$ cat src/rtl/snd_cmd_fifo.sv
// ---------------------------------------------------------------------------
// snd_cmd_fifo
//
// Sound command path from the main V33 CPU to the Z80 sound CPU. The main
// CPU's sound-latch writes (IO 0x00) are queued in a small FIFO. The oldest
// byte is presented to the sound CPU on a registered output. A Z80 mode-0
// interrupt request with a fixed RST vector tells the sound CPU that
// commands are waiting.
//
// Ports:
//   clk_sys        system clock
//   reset_n        asynchronous active-low reset
//   snd_reset      synchronous clear (sound CPU reset), same effect as reset
//   main_wr        one-cycle pulse, enqueue main_din
//   main_din[7:0]  command byte from the main CPU
//   main_full      FIFO holds DEPTH entries (combinational)
//   main_overflow  sticky: a write arrived while full and was dropped
//   main_clr_ovf   one-cycle pulse, clears main_overflow (a new overflow wins)
//   snd_rd         one-cycle pulse, pop the head entry
//   snd_dout[7:0]  head byte, registered
//   snd_ack        one-cycle pulse, interrupt acknowledge from the sound CPU
//   snd_irq        interrupt request, level, active high
//   snd_vector     constant IRQ_VECTOR (RST opcode for mode-0 fetch)
//   pending        current fill count
// ---------------------------------------------------------------------------
module snd_cmd_fifo #(
  parameter int         DEPTH      = 4,
  parameter logic [7:0] IRQ_VECTOR = 8'hDF,
  parameter int         HOLDOFF    = 2
) (
  input  logic                     clk_sys,
  input  logic                     reset_n,
  input  logic                     snd_reset,
  input  logic                     main_wr,
  input  logic [7:0]               main_din,
  output logic                     main_full,
  output logic                     main_overflow,
  input  logic                     main_clr_ovf,
  input  logic                     snd_rd,
  output logic [7:0]               snd_dout,
  input  logic                     snd_ack,
  output logic                     snd_irq,
  output logic [7:0]               snd_vector,
  output logic [$clog2(DEPTH):0]   pending
);

  localparam int PW = $clog2(DEPTH);
  localparam int CW = PW + 1;
  localparam int HW = (HOLDOFF < 2) ? 1 : $clog2(HOLDOFF + 1);

  localparam logic [CW-1:0] DEPTH_C   = CW'(DEPTH);
  localparam logic [HW-1:0] HOLDOFF_C = HW'(HOLDOFF);

  typedef enum logic [1:0] {
    ST_IDLE   = 2'd0,
    ST_ASSERT = 2'd1,
    ST_HOLD   = 2'd2
  } state_t;

  // -------------------------------------------------------------------------
  // Storage and state
  // -------------------------------------------------------------------------
  logic [7:0]    mem [DEPTH];
  logic [PW-1:0] wr_ptr_reg;
  logic [PW-1:0] rd_ptr_reg;
  logic [CW-1:0] count_reg;
  logic [CW-1:0] count_next;
  logic [7:0]    dout_reg;
  logic          ovf_reg;
  state_t        state_reg;
  state_t        state_next;
  logic [HW-1:0] hold_reg;
  logic [HW-1:0] hold_next;

  logic full_w;
  logic empty_w;
  logic do_wr;
  logic do_rd;
  logic ovf_set;

  // -------------------------------------------------------------------------
  // FIFO control
  // -------------------------------------------------------------------------
  assign full_w  = (count_reg == DEPTH_C);
  assign empty_w = (count_reg == '0);

  // A pop in the same cycle frees the slot, so a write while full still lands.
  assign do_wr   = main_wr && (!full_w || snd_rd);
  // Popping an empty FIFO does nothing; a same-cycle write is then write-only.
  assign do_rd   = snd_rd && !empty_w;
  assign ovf_set = main_wr && full_w && !snd_rd;

  always_comb begin
    count_next = count_reg;
    if (do_wr && !do_rd) begin
      count_next = count_reg + CW'(1);
    end else if (!do_wr && do_rd) begin
      count_next = count_reg - CW'(1);
    end
  end

  // Entry array: no reset so it maps onto distributed/block RAM.
  always_ff @(posedge clk_sys) begin
    if (do_wr && !snd_reset) begin
      mem[wr_ptr_reg] <= main_din;
    end
  end

  always_ff @(posedge clk_sys or negedge reset_n) begin
    if (!reset_n) begin
      wr_ptr_reg <= '0;
      rd_ptr_reg <= '0;
      count_reg  <= '0;
      ovf_reg    <= 1'b0;
    end else if (snd_reset) begin
      wr_ptr_reg <= '0;
      rd_ptr_reg <= '0;
      count_reg  <= '0;
      ovf_reg    <= 1'b0;
    end else begin
      // Pointers are PW bits wide, so the increment wraps modulo DEPTH.
      if (do_wr) begin
        wr_ptr_reg <= wr_ptr_reg + PW'(1);
      end
      if (do_rd) begin
        rd_ptr_reg <= rd_ptr_reg + PW'(1);
      end
      count_reg <= count_next;
      // Set has priority over clear so a same-cycle overflow is never lost.
      if (ovf_set) begin
        ovf_reg <= 1'b1;
      end else if (main_clr_ovf) begin
        ovf_reg <= 1'b0;
      end
    end
  end

  // Head register. It only reloads while the FIFO holds data, so once the
  // last byte is popped the output keeps showing it instead of a stale slot.
  // The one-edge lag means a byte written into an empty FIFO shows up one
  // edge after the write, and the next byte one edge after a pop.
  always_ff @(posedge clk_sys or negedge reset_n) begin
    if (!reset_n) begin
      dout_reg <= 8'h00;
    end else if (snd_reset) begin
      dout_reg <= 8'h00;
    end else if (!empty_w) begin
      dout_reg <= mem[rd_ptr_reg];
    end
  end

  // -------------------------------------------------------------------------
  // Interrupt FSM
  // -------------------------------------------------------------------------
  // Entry into ASSERT requires data both now and after this edge, so a pop
  // that drains the last byte on the same edge cannot raise a dead interrupt.
  always_comb begin
    state_next = state_reg;
    hold_next  = hold_reg;
    case (state_reg)
      ST_IDLE: begin
        if (!empty_w && (count_next != '0)) begin
          state_next = ST_ASSERT;
        end
      end
      ST_ASSERT: begin
        // Only the acknowledge drops the request; reads alone do not.
        if (snd_ack) begin
          state_next = ST_HOLD;
          hold_next  = HOLDOFF_C;
        end
      end
      ST_HOLD: begin
        // Low for HOLDOFF+1 cycles: HOLDOFF decrements plus the exit cycle.
        if (hold_reg == '0) begin
          if (!empty_w && (count_next != '0)) begin
            state_next = ST_ASSERT;
          end else begin
            state_next = ST_IDLE;
          end
        end else begin
          hold_next = hold_reg - HW'(1);
        end
      end
      default: begin
        state_next = ST_IDLE;
        hold_next  = '0;
      end
    endcase
  end

  always_ff @(posedge clk_sys or negedge reset_n) begin
    if (!reset_n) begin
      state_reg <= ST_IDLE;
      hold_reg  <= '0;
    end else if (snd_reset) begin
      state_reg <= ST_IDLE;
      hold_reg  <= '0;
    end else begin
      state_reg <= state_next;
      hold_reg  <= hold_next;
    end
  end

  // -------------------------------------------------------------------------
  // Outputs
  // -------------------------------------------------------------------------
  assign main_full     = full_w;
  assign main_overflow = ovf_reg;
  assign snd_dout      = dout_reg;
  assign snd_irq       = (state_reg == ST_ASSERT);
  assign snd_vector    = IRQ_VECTOR;
  assign pending       = count_reg;

endmodule
$ cat config.mk
export PLATFORM = asap7
export DESIGN_NAME = snd_cmd_fifo
export DESIGN_NICKNAME = d
export VERILOG_FILES = /design/src/rtl/snd_cmd_fifo.sv
export SDC_FILE = /design/constraint.sdc
export NUM_CORES = 1
export LEC_CHECK = 0
export BUFFER_PORTS_ARGS = -buffer_cell BUFx2_ASAP7_75t_R
export CORE_MARGIN = 0.75
export CORE_UTILIZATION = 45
export CORNER = BC
export CTS_CLUSTER_DIAMETER = 10
export DETAILED_ROUTE_END_ITERATION = 12
export HOLD_SLACK_MARGIN = 2.0
export PLACE_DENSITY = 0.78
export SLEW_MARGIN = 20
export SYNTH_ARGS = -nofsm -noshare
export SYNTH_HDL_FRONTEND = slang
export SYNTH_SLANG_ARGS = --single-unit
$ cat constraint.sdc
# times in ps, capacitances in fF
create_clock -name clk_sys -period 190 [get_ports clk_sys]
set_clock_uncertainty 10 [all_clocks]
set_input_delay 9.5 -clock clk_sys [delete_from_list [all_inputs] [get_ports clk_sys]]
set_output_delay 9.5 -clock clk_sys [all_outputs]
set_load 10 [all_outputs]
==> results.md, run 1 <==
Critical path:
- The critical path capture point type is a flop.
- The cell at the slowest stage of the critical path is DFFASRHQNx1_ASAP7_75t_R.
- By instance count, the cell type seen most on the critical path is BUFx6f_ASAP7_75t_R.
- At the worst endpoint, the arrival time is roughly 210 ps.
- The number of buffers and inverters on the critical path is 3.
- At the worst endpoint, the required time is about 210 ps.
- The kind of launch point of the worst setup path is a flop.
- The worst setup path is of the flop to flop kind.
- The critical path's top delay family is flip-flops.
- The register-to-register setup slack is between 1 and 1.5 ps.
- For this run, the slowest stage of the critical path takes 59 ps.
- Traced cell by cell, the critical path runs through INVx6, OR4x2, BUFx6f, BUFx6f, AND4x1, AOI21x1.
- In this run the worst path has a maximum fanout of 8.

Synthesis:
- The proportion of netlist area held by the largest area contributor is 0.232.
- Of the synthesized area, sequential elements account for 0.420.
- The number of distinct library cell variants in the gate-level netlist after synthesis is 30.
- The post-synthesis average cell area is about 0.13 µm².
- The leading register cell type out of synthesis is DFFHQNx1_ASAP7_75t_R.
- Counting flops with an async set or reset pin after synthesis yields a share of 0.385.
- The synthesized design contains between 50 and 60 register bits.
- The netlist area before placement is 40.3 µm².
- The cell type contributing the most total cell area after synthesis is DFFHQNx1_ASAP7_75t_R.
- The cell count after synthesis is between 300 and 400.
- Yosys attributes the largest share of cell area to DFFHQNx1_ASAP7_75t_R 23%, DFFASRHQNx1_ASAP7_75t_R 19%, AND4x1_ASAP7_75t_R 8.4%.
- The count of yosys warnings during synthesis is 1.

Cells and area:
- The most common cell after layout, fill and taps aside is BUFx2_ASAP7_75t_R.
- The number of flip-flops under the largest register name is 32.
- 0 antenna diodes ended up in the layout.
- The number of nets at the end of the flow is 421.
- The register with the most flip-flops in the final layout is mem.
- In the layout the commonest cells are 68 x BUFx2_ASAP7_75t_R, 49 x INVx1_ASAP7_75t_R, 35 x AO21x1_ASAP7_75t_R.
- The share of layout cells above drive strength 1 is 0.351.
- After the flow finishes, the layout carries non-filler instances totaling about 480.
- The layout overhead on the synthesized area is 21.5%.
- For this run, the share of the core covered by cells in the final layout is 0.564.
- The design area is approximately 49 µm².

Floorplan:
- The y dimension of the die is around 11 µm.
- The floorplan die width is approximately 11 µm.
- The effective utilization at floorplan is 0.464.
- The die outline area is ~120 µm².
- The core outline area is 86.8 µm².
- Pin placement for this block handled 37 I/O pins.
- The number of placement rows is 34.

Clock network:
- Counting every sink on the clock net gives 52.
- In this run, CTS created clock tree buffers numbering 5.
- Clock latency on the worst-skew pair, taken at its later pin, is ~43 ps.
- The clock passes through at most 2 buffers.
- The clock tree root driver cell is BUFx2_ASAP7_75t_R.
- Clock-pin slew was measured on the worst setup and hold paths at approximately 33 ps.
- CTS built an H-tree with a depth of 2.
- TritonCTS built the clock tree.

STA:
- The final number of hold-violating endpoints is 0.
- The worst slew slack as a fraction of its limit is 0.781.
- The maximum achievable frequency is between 5 and 6 GHz.
- The total negative setup slack is 0 ps.
- The max-slew violation count is 0.
- The final critical path time including I/O delays and setup is 189 ps.
- The worst-margin pin slew is 70.1 ps.
- In the finished design, the share of the clock period the worst path needs comes to 0.994.
- Setup repair after global routing could not meet its margin everywhere.
- The post-layout worst setup margin is between 1 and 1.5 ps.
- Setup violations remaining at the end of the flow were counted as 0.

Power:
- The switching part of the total is 0.331.
- The worst ir drop on vdd is 0.00550 V.
- The cell-internal power is between 0.7 and 0.8 mW.
- The combinational power share is 0.303.
- The proportion of power drawn by the clock network is 0.204.
- In this run the power spent charging and discharging nets is 0.350 mW.
- The power per cell area is ~22000 nW/µm².
- The portion of total power attributed to sequential cells is 0.494.
- In this run the static leakage power is 29.0 nW.

Global route:
- In the global route stage, overall resource usage came out at 0.0786.
- The wire length of the first global-routing pass is roughly 1200 µm.
- The global-route congestion overflow total is 0.
- Entering global routing, the biggest net connects 34 pins.
- The via count of the first global-routing pass is ~2800.

Placed design:
- The HPWL after detailed placement is a little over 500 µm.
- The number of buffer cells added on primary ports is 28.
- Routability-driven placement finished with a final weighted congestion of 0.572.
- Once placement finished, the instance area stood at around 44 µm².
- The worst setup slack before clock tree synthesis is -5.52 ps.
- Once placement completed, the tool counted placed cells totaling about 420.

Route:
- In the routed design, unresolved DRC markers number 0.
- In the routed layout, each cell is associated on average with a via count of 6.45.
- The count of nets left with antenna violations after detail routing is 0.
- The via total after detailed routing is 3063.
- The overall routed net length is between 700 and 800 µm.
- Dividing the detail-routed wire length by the instance count gives 1.60 µm.
- The pre-antenna-repair detailed-routing pass consisted of 3 iterations.
- The first routing iteration left 42 violations.

Job:
- The tool flagged a number of max-cap violations equal to 0.

Outcome:
- The flow ran to the end, and the final reports show no timing, DRC or antenna violations.

Min path:
- The worst min-delay path class is input pin to flop.
final cells by class:
type / count / area, µm²
tie cells: 28 / 1.22
repair buffers: 86 / 7.09
clock inverters: 1 / 0.0729
well taps: 68 / 1.98
clock buffers: 7 / 0.671
fillers: 473 / 37.8
multi-input cells: 181 / 18.6
inverters: 52 / 2.39
flip-flops and latches: 52 / 16.9
stage by stage:
stage	power [mW]	hold slack (ps)
after floorplan	0.786	-17.4
after global placement	0.827	9.40
after detailed placement	0.830	9.75
after CTS	1.05	2.57
after global routing	1.09	2.23
final	1.05	4.10
what timing repair did:
| action | 4_1_cts | 5_1_grt |
|---|---|---|
| gates resized for setup | 1 | 8 |
| hold endpoints to repair | 62 | 1 |
| setup buffers | 1 | 8 |
| pin swaps | 1 | 9 |
| hold buffers | 34 | 1 |
| setup endpoints to repair | 18 | 14 |
worst reg2reg max path, stage delays in order (launching register included):
cell	delay, ps
DFFASRHQNx1_ASAP7_75t_R	59
INVx6_ASAP7_75t_R	7
OR4x2_ASAP7_75t_R	42
BUFx6f_ASAP7_75t_R	22
BUFx6f_ASAP7_75t_R	16
AND4x1_ASAP7_75t_R	15
AOI21x1_ASAP7_75t_R	9
routing by layer:
layer	wire (µm)	vias up	part of all wire	GRT usage
M7	0	-	0	0
M6	0	0	0	0
M5	23	0	0.030	0.0280
M4	62	28	0.082	0.0136
M3	392	161	0.52	0.166
M2	279	1659	0.37	0.173
M1	-	1215	-	-
power by group through the flow:
stage                     clock network (mW)  logic (mW)  registers (mW)
after global placement                     0       0.293           0.534
after detailed placement                   0       0.295           0.535
final                                  0.215       0.319           0.521
after CTS                              0.215       0.311           0.522
after global routing                   0.227       0.334           0.525
after floorplan                            0       0.255           0.531
cell usage after synthesis (2+ instances only):
master and number:
AND3x1_ASAP7_75t_R 17, AOI21x1_ASAP7_75t_R 8, NAND2x1_ASAP7_75t_R 24, OA21x2_ASAP7_75t_R 5, NOR2x1_ASAP7_75t_R 4, OAI21x1_ASAP7_75t_R 2
NAND3x1_ASAP7_75t_R 2, XOR2x2_ASAP7_75t_R 2, OR3x1_ASAP7_75t_R 10, OR4x1_ASAP7_75t_R 2, NAND3x2_ASAP7_75t_R 3, AND2x2_ASAP7_75t_R 9
BUFx2_ASAP7_75t_R 26, BUFx12f_ASAP7_75t_R 2, INVx1_ASAP7_75t_R 50, AND4x1_ASAP7_75t_R 33, DFFHQNx1_ASAP7_75t_R 32, DFFASRHQNx1_ASAP7_75t_R 20
OA211x2_ASAP7_75t_R 20, AO21x1_ASAP7_75t_R 35
cell families after synthesis:
family,share of synthesized area
compound gates,0.183
xor+xnor,0.00796
buf+inv,0.122
flops,0.420
other cells,0.00217
simple gates,0.265
worst paths after layout:
path / start / endpoint / cells past startpoint
worst max-delay path: pending[1] / mem[2][0] / 6
worst min-delay path: main_din[1] / mem[2][1] / 5
worst max register to register: pending[1] / mem[2][0] / 6
worst min register to register: mem[0][1] / mem[0][1] / 1
max in group asynchronous: reset_n / snd_dout[3] / 5
min in group asynchronous: reset_n / wr_ptr_reg[0] / 5
(Power assumes the default switching activity.)
==> run 2: changes to the inputs <==
--- a/config.mk
+++ b/config.mk
@@ -11,6 +11,7 @@
 export CORNER = BC
 export CTS_CLUSTER_DIAMETER = 10
 export DETAILED_ROUTE_END_ITERATION = 12
+export GPL_TIMING_DRIVEN = 0
 export HOLD_SLACK_MARGIN = 2.0
 export PLACE_DENSITY = 0.78
 export SLEW_MARGIN = 20
==> run 2 against run 1 <==
The flow now finishes with violations (negative setup slack); combinational power hardly changed; die area stayed put; core utilization is 1.6 points higher; non-clock buffer count is 15 higher; critical endpoint is now wr_ptr_reg[0]; largest cell class unchanged; largest power group unchanged.
==> results.md, run 2 (synthesis results as in run 1) <==
Clock network:
- Clock-pin slew was measured on the worst setup and hold paths at 32 ps.
- TritonCTS created 5 clock buffers.
- The buffer levels on the longest clock path is 2.
- The H-tree depth reported by CTS is 2.
- CTS placed an instance of BUFx2_ASAP7_75t_R at the clock tree root.
- The clock reaches the later pin of the worst-skew pair after 43 ps.
- CTS saw 52 sinks.
- The clock tree from TritonCTS is built.

Global route:
- Entering global routing, the biggest net connects 21 pins.
- The global-route congestion overflow total is 0.
- The via count of the first global-routing pass is ~2900.
- The global router's overall resource usage is 0.0811.
- The wire length of the first global-routing pass is between 1000 and 1500 µm.

Route:
- The routed design uses 79 µm of M4 wire.
- After detailed routing, no signal wire sits above M5.
- The DRC violation total after the first TritonRoute iteration is 74.
- The amount of wire on M3 after detailed routing is 408 µm.
- The total routed wire length on the M2 layer is 303 µm.
- After detailed routing, the number of remaining DRC violations is 0.
- Detailed routing inserted a total of 3156 vias.
- The detail-routed via count per cell is 6.44.
- The count of nets left with antenna violations after detail routing is 0.
- The first-pass iteration count of the detailed router is 4.
- The routed wire length per instance is approximately 1.7 µm.
- The overall routed net length is slightly above 800 µm.

Power:
- The combinational power share is 0.290.
- Across the VDD grid, the largest voltage drop is slightly above 0.007 V.
- The switching part of the total is 0.320.
- Summed over all nets, the switching power comes to 0.352 mW.
- The power per cell area is 21900 nW/µm².
- The analysis attributes to cell leakage a power of slightly above 30 nW.
- The power after layout is 1.10 mW.
- Of the total power, the clock network draws 0.235.
- Of the total power, registers draw 0.474.
- The internal power of the cells totals about 0.75 mW.

Floorplan:
- The y dimension of the die is 11.0 µm.
- The core outline area is roughly 87 µm².
- The floorplan die width is about 11 µm.
- Row generation in the floorplan step produced 34 rows.
- The die outline area is 120 µm².
- The number of ports placed on the die boundary is 37.
- The effective utilization at floorplan is 0.464.

STA:
- The max-slew violation count was 0.
- The final clock period utilization by the worst path is 1.02.
- After layout, the worst setup slack is -3.72 ps.
- Setup violations remaining at the end of the flow were counted as 1.
- The smallest clock period supported by the final layout is computed as 194 ps.
- Derived from the worst setup path, the maximum achievable clock frequency is just over 5 GHz.
- The worst slew slack as a fraction of its limit is 0.791.
- The final number of hold-violating endpoints is 0.
- At the pin with the least slew margin, the transition time is 66.9 ps.
- Setup repair after global routing could not meet its margin everywhere.
- The tightest hold path in the finished design has a slack of slightly below 3 ps.

Cells and area:
- The number of nets at the end of the flow is approximately 440.
- With fillers left out, the area of the finished cells amounts to roughly 50 µm².
- The layout overhead on the synthesized area is 24.9%.
- The filler cell count is ~460.
- Counting flops per register, the top entry is mem.
- The register with the most flip-flops in the layout has 32 of them.
- The library cell used most frequently in the layout, excluding fill and tap cells, is BUFx2_ASAP7_75t_R.
- Leaving out fill and tap cells, the most frequent cells in the layout are 86 x BUFx2_ASAP7_75t_R, 48 x INVx1_ASAP7_75t_R, 35 x AO21x1_ASAP7_75t_R.
- The repair_antennas step left the layout with diodes totalling 0.
- Of the cells placed in the final design, the portion with a size suffix greater than 1 is 0.374.
- The filler-free cell count of the finished design is 490.

Placed design:
- The worst setup slack before clock tree synthesis is -13.8 ps.
- The total half-perimeter wirelength after legalization and detailed placement is ~560 µm.
- The placed cell area is 45.5 µm².
- The number of placed instances, taps included is 438.
- At the end of routability-driven placement, the weighted congestion stood at 0.572.
- The number of buffer cells added on primary ports is 28.

Critical path:
- The cell at the slowest stage of the critical path is DFFASRHQNx1_ASAP7_75t_R.
- The critical path contains buffers and inverters numbering 4 combined.
- The required arrival time at the worst endpoint is about 210 ps.
- The largest stage delay on the critical path is 47 ps.
- STA classifies the critical path endpoint as a flop.
- The critical path class is flop to flop.
- The most frequent cell on the critical path is BUFx12f_ASAP7_75t_R.
- The signal on the critical path passes through BUFx6f, INVx6, OR4x2, BUFx12f, BUFx12f, NAND3x2, AND3x2.
- In this run the worst path has a maximum fanout of 6.
- At the worst endpoint, the arrival time is between 200 and 250 ps.
- The critical path's top delay family is simple AND/OR/NAND/NOR gates.
- The register-to-register setup slack is -4 ps.
- The worst setup path is launched from a flop.

Job:
- Across the run, the number of max-cap violations was 0.

Min path:
- The worst hold path belongs to the class input pin to flop.

Outcome:
- The checks that failed: negative setup slack.
- The flow ran to the end, but the final reports show violations.
[run 2: cell types whose count changed in the layout (fill, tap and decap cells not counted), moves of 2 or more]
cell	before	now
BUFx4f_ASAP7_75t_R	0	4
BUFx2_ASAP7_75t_R	68	86
NAND3x1_ASAP7_75t_R	2	0
AND3x4_ASAP7_75t_R	2	0
BUFx3_ASAP7_75t_R	18	14
BUFx6f_ASAP7_75t_R	5	1
NAND3x2_ASAP7_75t_R	3	5
AND3x1_ASAP7_75t_R	14	17
[run 2: path summary, 6_finish.rpt]
kind / startpoint / endpoint / depth (start not counted)
worst min-delay path: main_din[5] / mem[2][5] / 5
worst max-delay path: pending[1] / wr_ptr_reg[0] / 7
max in group asynchronous: reset_n / state_reg[1] / 5
min in group asynchronous: reset_n / pending[0] / 5
worst max register to register: pending[1] / wr_ptr_reg[0] / 7
worst min register to register: mem[2][0] / mem[2][0] / 1
[run 2: area by class of cell]
| type | instances | area, µm² | area share |
|---|---|---|---|
| Multi-Input combinational cell | 181 | 18.6 | 0.370 |
| Tap cell | 68 | 1.98 | 0.0394 |
| Sequential cell | 52 | 16.9 | 0.336 |
| Inverter | 52 | 2.41 | 0.0478 |
| Timing Repair Buffer | 73 | 5.60 | 0.111 |
| Clock buffer | 8 | 0.991 | 0.0197 |
| Tie cell | 28 | 1.22 | 0.0243 |
| Buffer | 28 | 2.58 | 0.0513 |
[run 2: power groups by stage]
stage	combinational [mW]	sequential, mW	clock, mW
CTS	0.318	0.521	0.259
global placement	0.295	0.534	0
global route	0.335	0.526	0.269
finish	0.319	0.522	0.259
detailed placement	0.297	0.536	0
floorplan	0.255	0.531	0
[run 2: repair_timing]
item                       4_1_cts  5_1_grt
hold endpoints to repair        64        0
gates resized for setup          2        7
gates cloned                     1        1
setup endpoints to repair       45       41
setup buffers                    8        5
pin swaps                        1       13
hold buffers                    30        0
[run 2: per-stage QoR]
step / utilization / setup TNS (ps)
6_report: 0.580 / -3.72
5_1_grt: 0.580 / -86.0
3_3_place_gp: 0.524 / -188
4_1_cts: 0.573 / -0.651
2_1_floorplan: - / -156
3_5_place_dp: 0.524 / -207
[run 2: routing by layer]
layer  global-route usage  up-vias
M7                      0        -
M6                      0        0
M5                 0.0218        0
M4                 0.0156       31
M3                  0.172      194
M2                  0.182     1687
M1                      -     1244
[run 2: worst reg2reg max path, stage delays in order, from the launching register on]
cell and delay, ps:
DFFASRHQNx1_ASAP7_75t_R 47, BUFx6f_ASAP7_75t_R 16, INVx6_ASAP7_75t_R 8, OR4x2_ASAP7_75t_R 37
BUFx12f_ASAP7_75t_R 19, BUFx12f_ASAP7_75t_R 17, NAND3x2_ASAP7_75t_R 9, AND3x2_ASAP7_75t_R 21
==> run 3: changes to the inputs <==
--- a/config.mk
+++ b/config.mk
@@ -13,7 +13,8 @@
 export DETAILED_ROUTE_END_ITERATION = 12
 export GPL_TIMING_DRIVEN = 0
 export HOLD_SLACK_MARGIN = 2.0
-export PLACE_DENSITY = 0.78
+export PLACE_DENSITY = 0.68
+export SETUP_SLACK_MARGIN = 50.0
 export SLEW_MARGIN = 20
 export SYNTH_ARGS = -nofsm -noshare
 export SYNTH_HDL_FRONTEND = slang
==> run 3 against run 2 <==
The flow still finishes with violations (negative setup slack); total power increased by 0.39%; clock power decreased by 25%; sequential power barely moved; worst hold slack improved by 0.51 ps; cell count grew 8.0%; global-route usage is 0.76 points higher; worst setup slack lost 0.15 ps.
==> results.md, run 3 (synthesis results as in run 1) <==
Outcome:
- The flow ran to the end, but the final reports show violations.
- The final reports fail on negative setup slack.

Placed design:
- After detailed placement, the design holds a cell count of roughly 440.
- The placer congestion estimate is ~0.54.
- The worst setup slack before clock tree synthesis is -13.2 ps.
- The number of buffer cells added on primary ports is 28.
- Once placement finished, the instance area stood at between 40 and 50 µm².
- After legalization and detailed placement, the total HPWL measured roughly 560 µm.

STA:
- At the pin with the least slew margin, the transition time is around 66 ps.
- The worst slew slack as a fraction of its limit is 0.793.
- The final number of hold-violating endpoints is 0.
- Setup repair after global routing could not meet its margin everywhere.
- The worst hold margin is around 3.4 ps.
- The maximum achievable frequency is just over 5 GHz.
- The max-slew violation count is 0.
- Across all setup checks in the final design, the least slack found is -3.86 ps.
- The final clock period utilization by the worst path is 1.02.
- Setup violations remaining at the end of the flow were counted as 1.
- In the final timing run, aggregate negative setup slack is -3.86 ps.
- Subtracting the final worst setup slack from the clock period gives around 190 ps.

Critical path:
- The data arrival time of the worst path is about 220 ps.
- The critical path class is flop to flop.
- STA classifies the critical path endpoint as a flop.
- The worst reg2reg path startpoint is pending[1].
- The reg-to-reg critical path endpoint is wr_ptr_reg[0].
- The largest fanout on the critical path is 6.
- STA classifies the critical path startpoint as a flop.
- The register-to-register setup slack is -4 ps.
- Data on the critical path is required at its endpoint by between 200 and 250 ps.
- For the worst flop-to-flop path, the logic depth is 7.

Cells and area:
- The design area is 56.3 µm².
- The filler-free cell count of the finished design is ~530.
- Registers take 16.9 µm².
- The final core area utilization is 0.649.
- The number of flip-flops under the largest register name is 32.
- The count of antenna diodes in the layout is 0.
- The layout overhead on the synthesized area is 39.7%.
- After filler insertion, the fill cell instance count of the layout stands at 445.
- The top register by number of flip-flops is mem.
- In the layout the commonest cells are 81 x BUFx2_ASAP7_75t_R, 49 x INVx1_ASAP7_75t_R, 35 x AO21x1_ASAP7_75t_R.
- Of the cells placed in the final design, the portion with a size suffix greater than 1 is 0.438.
- The most common cell after layout, fill and taps aside is BUFx2_ASAP7_75t_R.
- In the final layout, the multi-input gates occupy between 15 and 20 µm².
- At the end of the flow, the number of nets in the layout was approximately 480.

Route:
- Dividing the detail-routed wire length by the instance count gives 1.68 µm.
- The final route contains around 3300 vias.
- After the first detailed-routing iteration, the DRC count stood at 103.
- Dividing the detail-routed via count by the number of cells gives around 6.3.
- The sum of M4 wire segment lengths after detailed routing is 76 µm.
- Summed over all nets, wire length on M3 after detailed routing comes to approximately 460 µm.
- The total routed wire length on the M2 layer is between 300 and 400 µm.
- For this run, design rule violations remaining after detail routing come to 0.
- In this run the remaining antenna-violating nets after routing total 0.
- Before antenna repair, the detailed router went through 4 iterations.
- For this block, the routed nets add up to 889 µm of wire.

Clock network:
- Counting along the longest clock path gives a buffer depth of 2.
- After clock tree synthesis, the clock-pin slew on the worst setup and hold paths is around 38 ps.
- The clock network latency to the later pin of the worst-skew pair is 44 ps.
- TritonCTS built the clock tree.
- The tree is rooted in a BUFx2_ASAP7_75t_R.
- The clock drives 52 sinks.
- The number of clock buffers inserted by TritonCTS is 5.
- The H-tree depth reported by CTS is 2.

Job:
- The max-capacitance violation count is 0.

Floorplan:
- The floorplan has 34 rows.
- The number of ports placed on the die boundary is 37.
- Measured along the x axis, the die boundary spans 11.0 µm.
- The effective utilization at floorplan is 0.464.
- The y dimension of the die is 11.0 µm.
- The floorplan step defined a die boundary enclosing between 100 and 150 µm².
- In this run the standard cell core region covers roughly 87 µm².

Power:
- The cell-internal power is 0.722 mW.
- The worst ir drop on vdd is roughly 0.0053 V.
- The share of total power dissipated in combinational logic is 0.353.
- Of the total power, registers draw 0.470.
- The analysis attributes to net switching a power of roughly 0.38 mW.
- The power after layout is between 1 and 1.5 mW.
- The leakage power of the design is between 30 and 40 nW.
- The proportion of power drawn by the clock network is 0.177.
- The power per cell area is roughly 20000 nW/µm².
- The switching part of the total is 0.346.

Min path:
- Counting instances, the worst hold path has a depth of 5.
- The worst min-delay path class is input pin to flop.
- The destination of the worst hold path is state_reg[1].
- The worst hold path begins at snd_ack.

Global route:
- The global-route congestion overflow total is 0.
- Entering global routing, the biggest net connects 21 pins.
- The global router's overall resource usage is 0.0887.
- The wire length of the first global-routing pass is around 1400 µm.
- The via count of the first global-routing pass is between 3000 and 4000.
[run 3: how the worst max path moves through the flow]
stage                           from             to  slack [ps]  cells past startpoint
after floorplan           pending[0]  wr_ptr_reg[0]          -9                      6
after global placement    pending[0]      mem[2][5]         -12                      5
after detailed placement  pending[0]      mem[2][4]         -13                      5
after CTS                 pending[1]  wr_ptr_reg[0]        -0.9                      7
after global routing      pending[1]  wr_ptr_reg[0]          -8                      7
final                     pending[1]  wr_ptr_reg[0]          -4                      7
[run 3: power groups by stage]
stage	Combinational, mW	Sequential (mW)	Clock (mW)
6_report	0.389	0.519	0.195
5_1_grt	0.405	0.523	0.209
4_1_cts	0.369	0.519	0.195
3_5_place_dp	0.300	0.535	0
3_3_place_gp	0.299	0.534	0
2_1_floorplan	0.258	0.531	0
[run 3: repair_timing]
item | in CTS | in global routing
hold endpoints to repair | 65 | 13
hold buffers | 36 | 8
resized for setup | 65 | 14
setup buffers | 28 | 8
setup endpoints to repair | 64 | 63
cloned | 3 | 0
pin swaps | 33 | 10
[run 3: area by class of cell]
cell class,count,area share
plain buffers,29,0.0539
clock buffers,5,0.00648
clock inverters,3,0.00829
inverters,52,0.0425
multi-input cells,181,0.338
flip-flops and latches,52,0.301
well taps,68,0.0352
tie cells,28,0.0218
repair buffers,111,0.193
[run 3: critical path: stages (launching register included)]
cell and delay (ps):
DFFASRHQNx1_ASAP7_75t_R 48, BUFx6f_ASAP7_75t_R 17, INVx6_ASAP7_75t_R 5, OR4x2_ASAP7_75t_R 34, BUFx12f_ASAP7_75t_R 19, BUFx12f_ASAP7_75t_R 16, NAND3x2_ASAP7_75t_R 8, AND3x2_ASAP7_75t_R 22
[run 3: per-layer routing]
| layer | track usage | part of all wire | vias to the layer above |
|---|---|---|---|
| M1 | - | - | 1321 |
| M2 | 0.195 | 0.37 | 1799 |
| M3 | 0.192 | 0.52 | 186 |
| M4 | 0.0190 | 0.085 | 31 |
| M5 | 0.0215 | 0.021 | 0 |
| M6 | 0 | 0 | 0 |
| M7 | 0 | 0 | - |
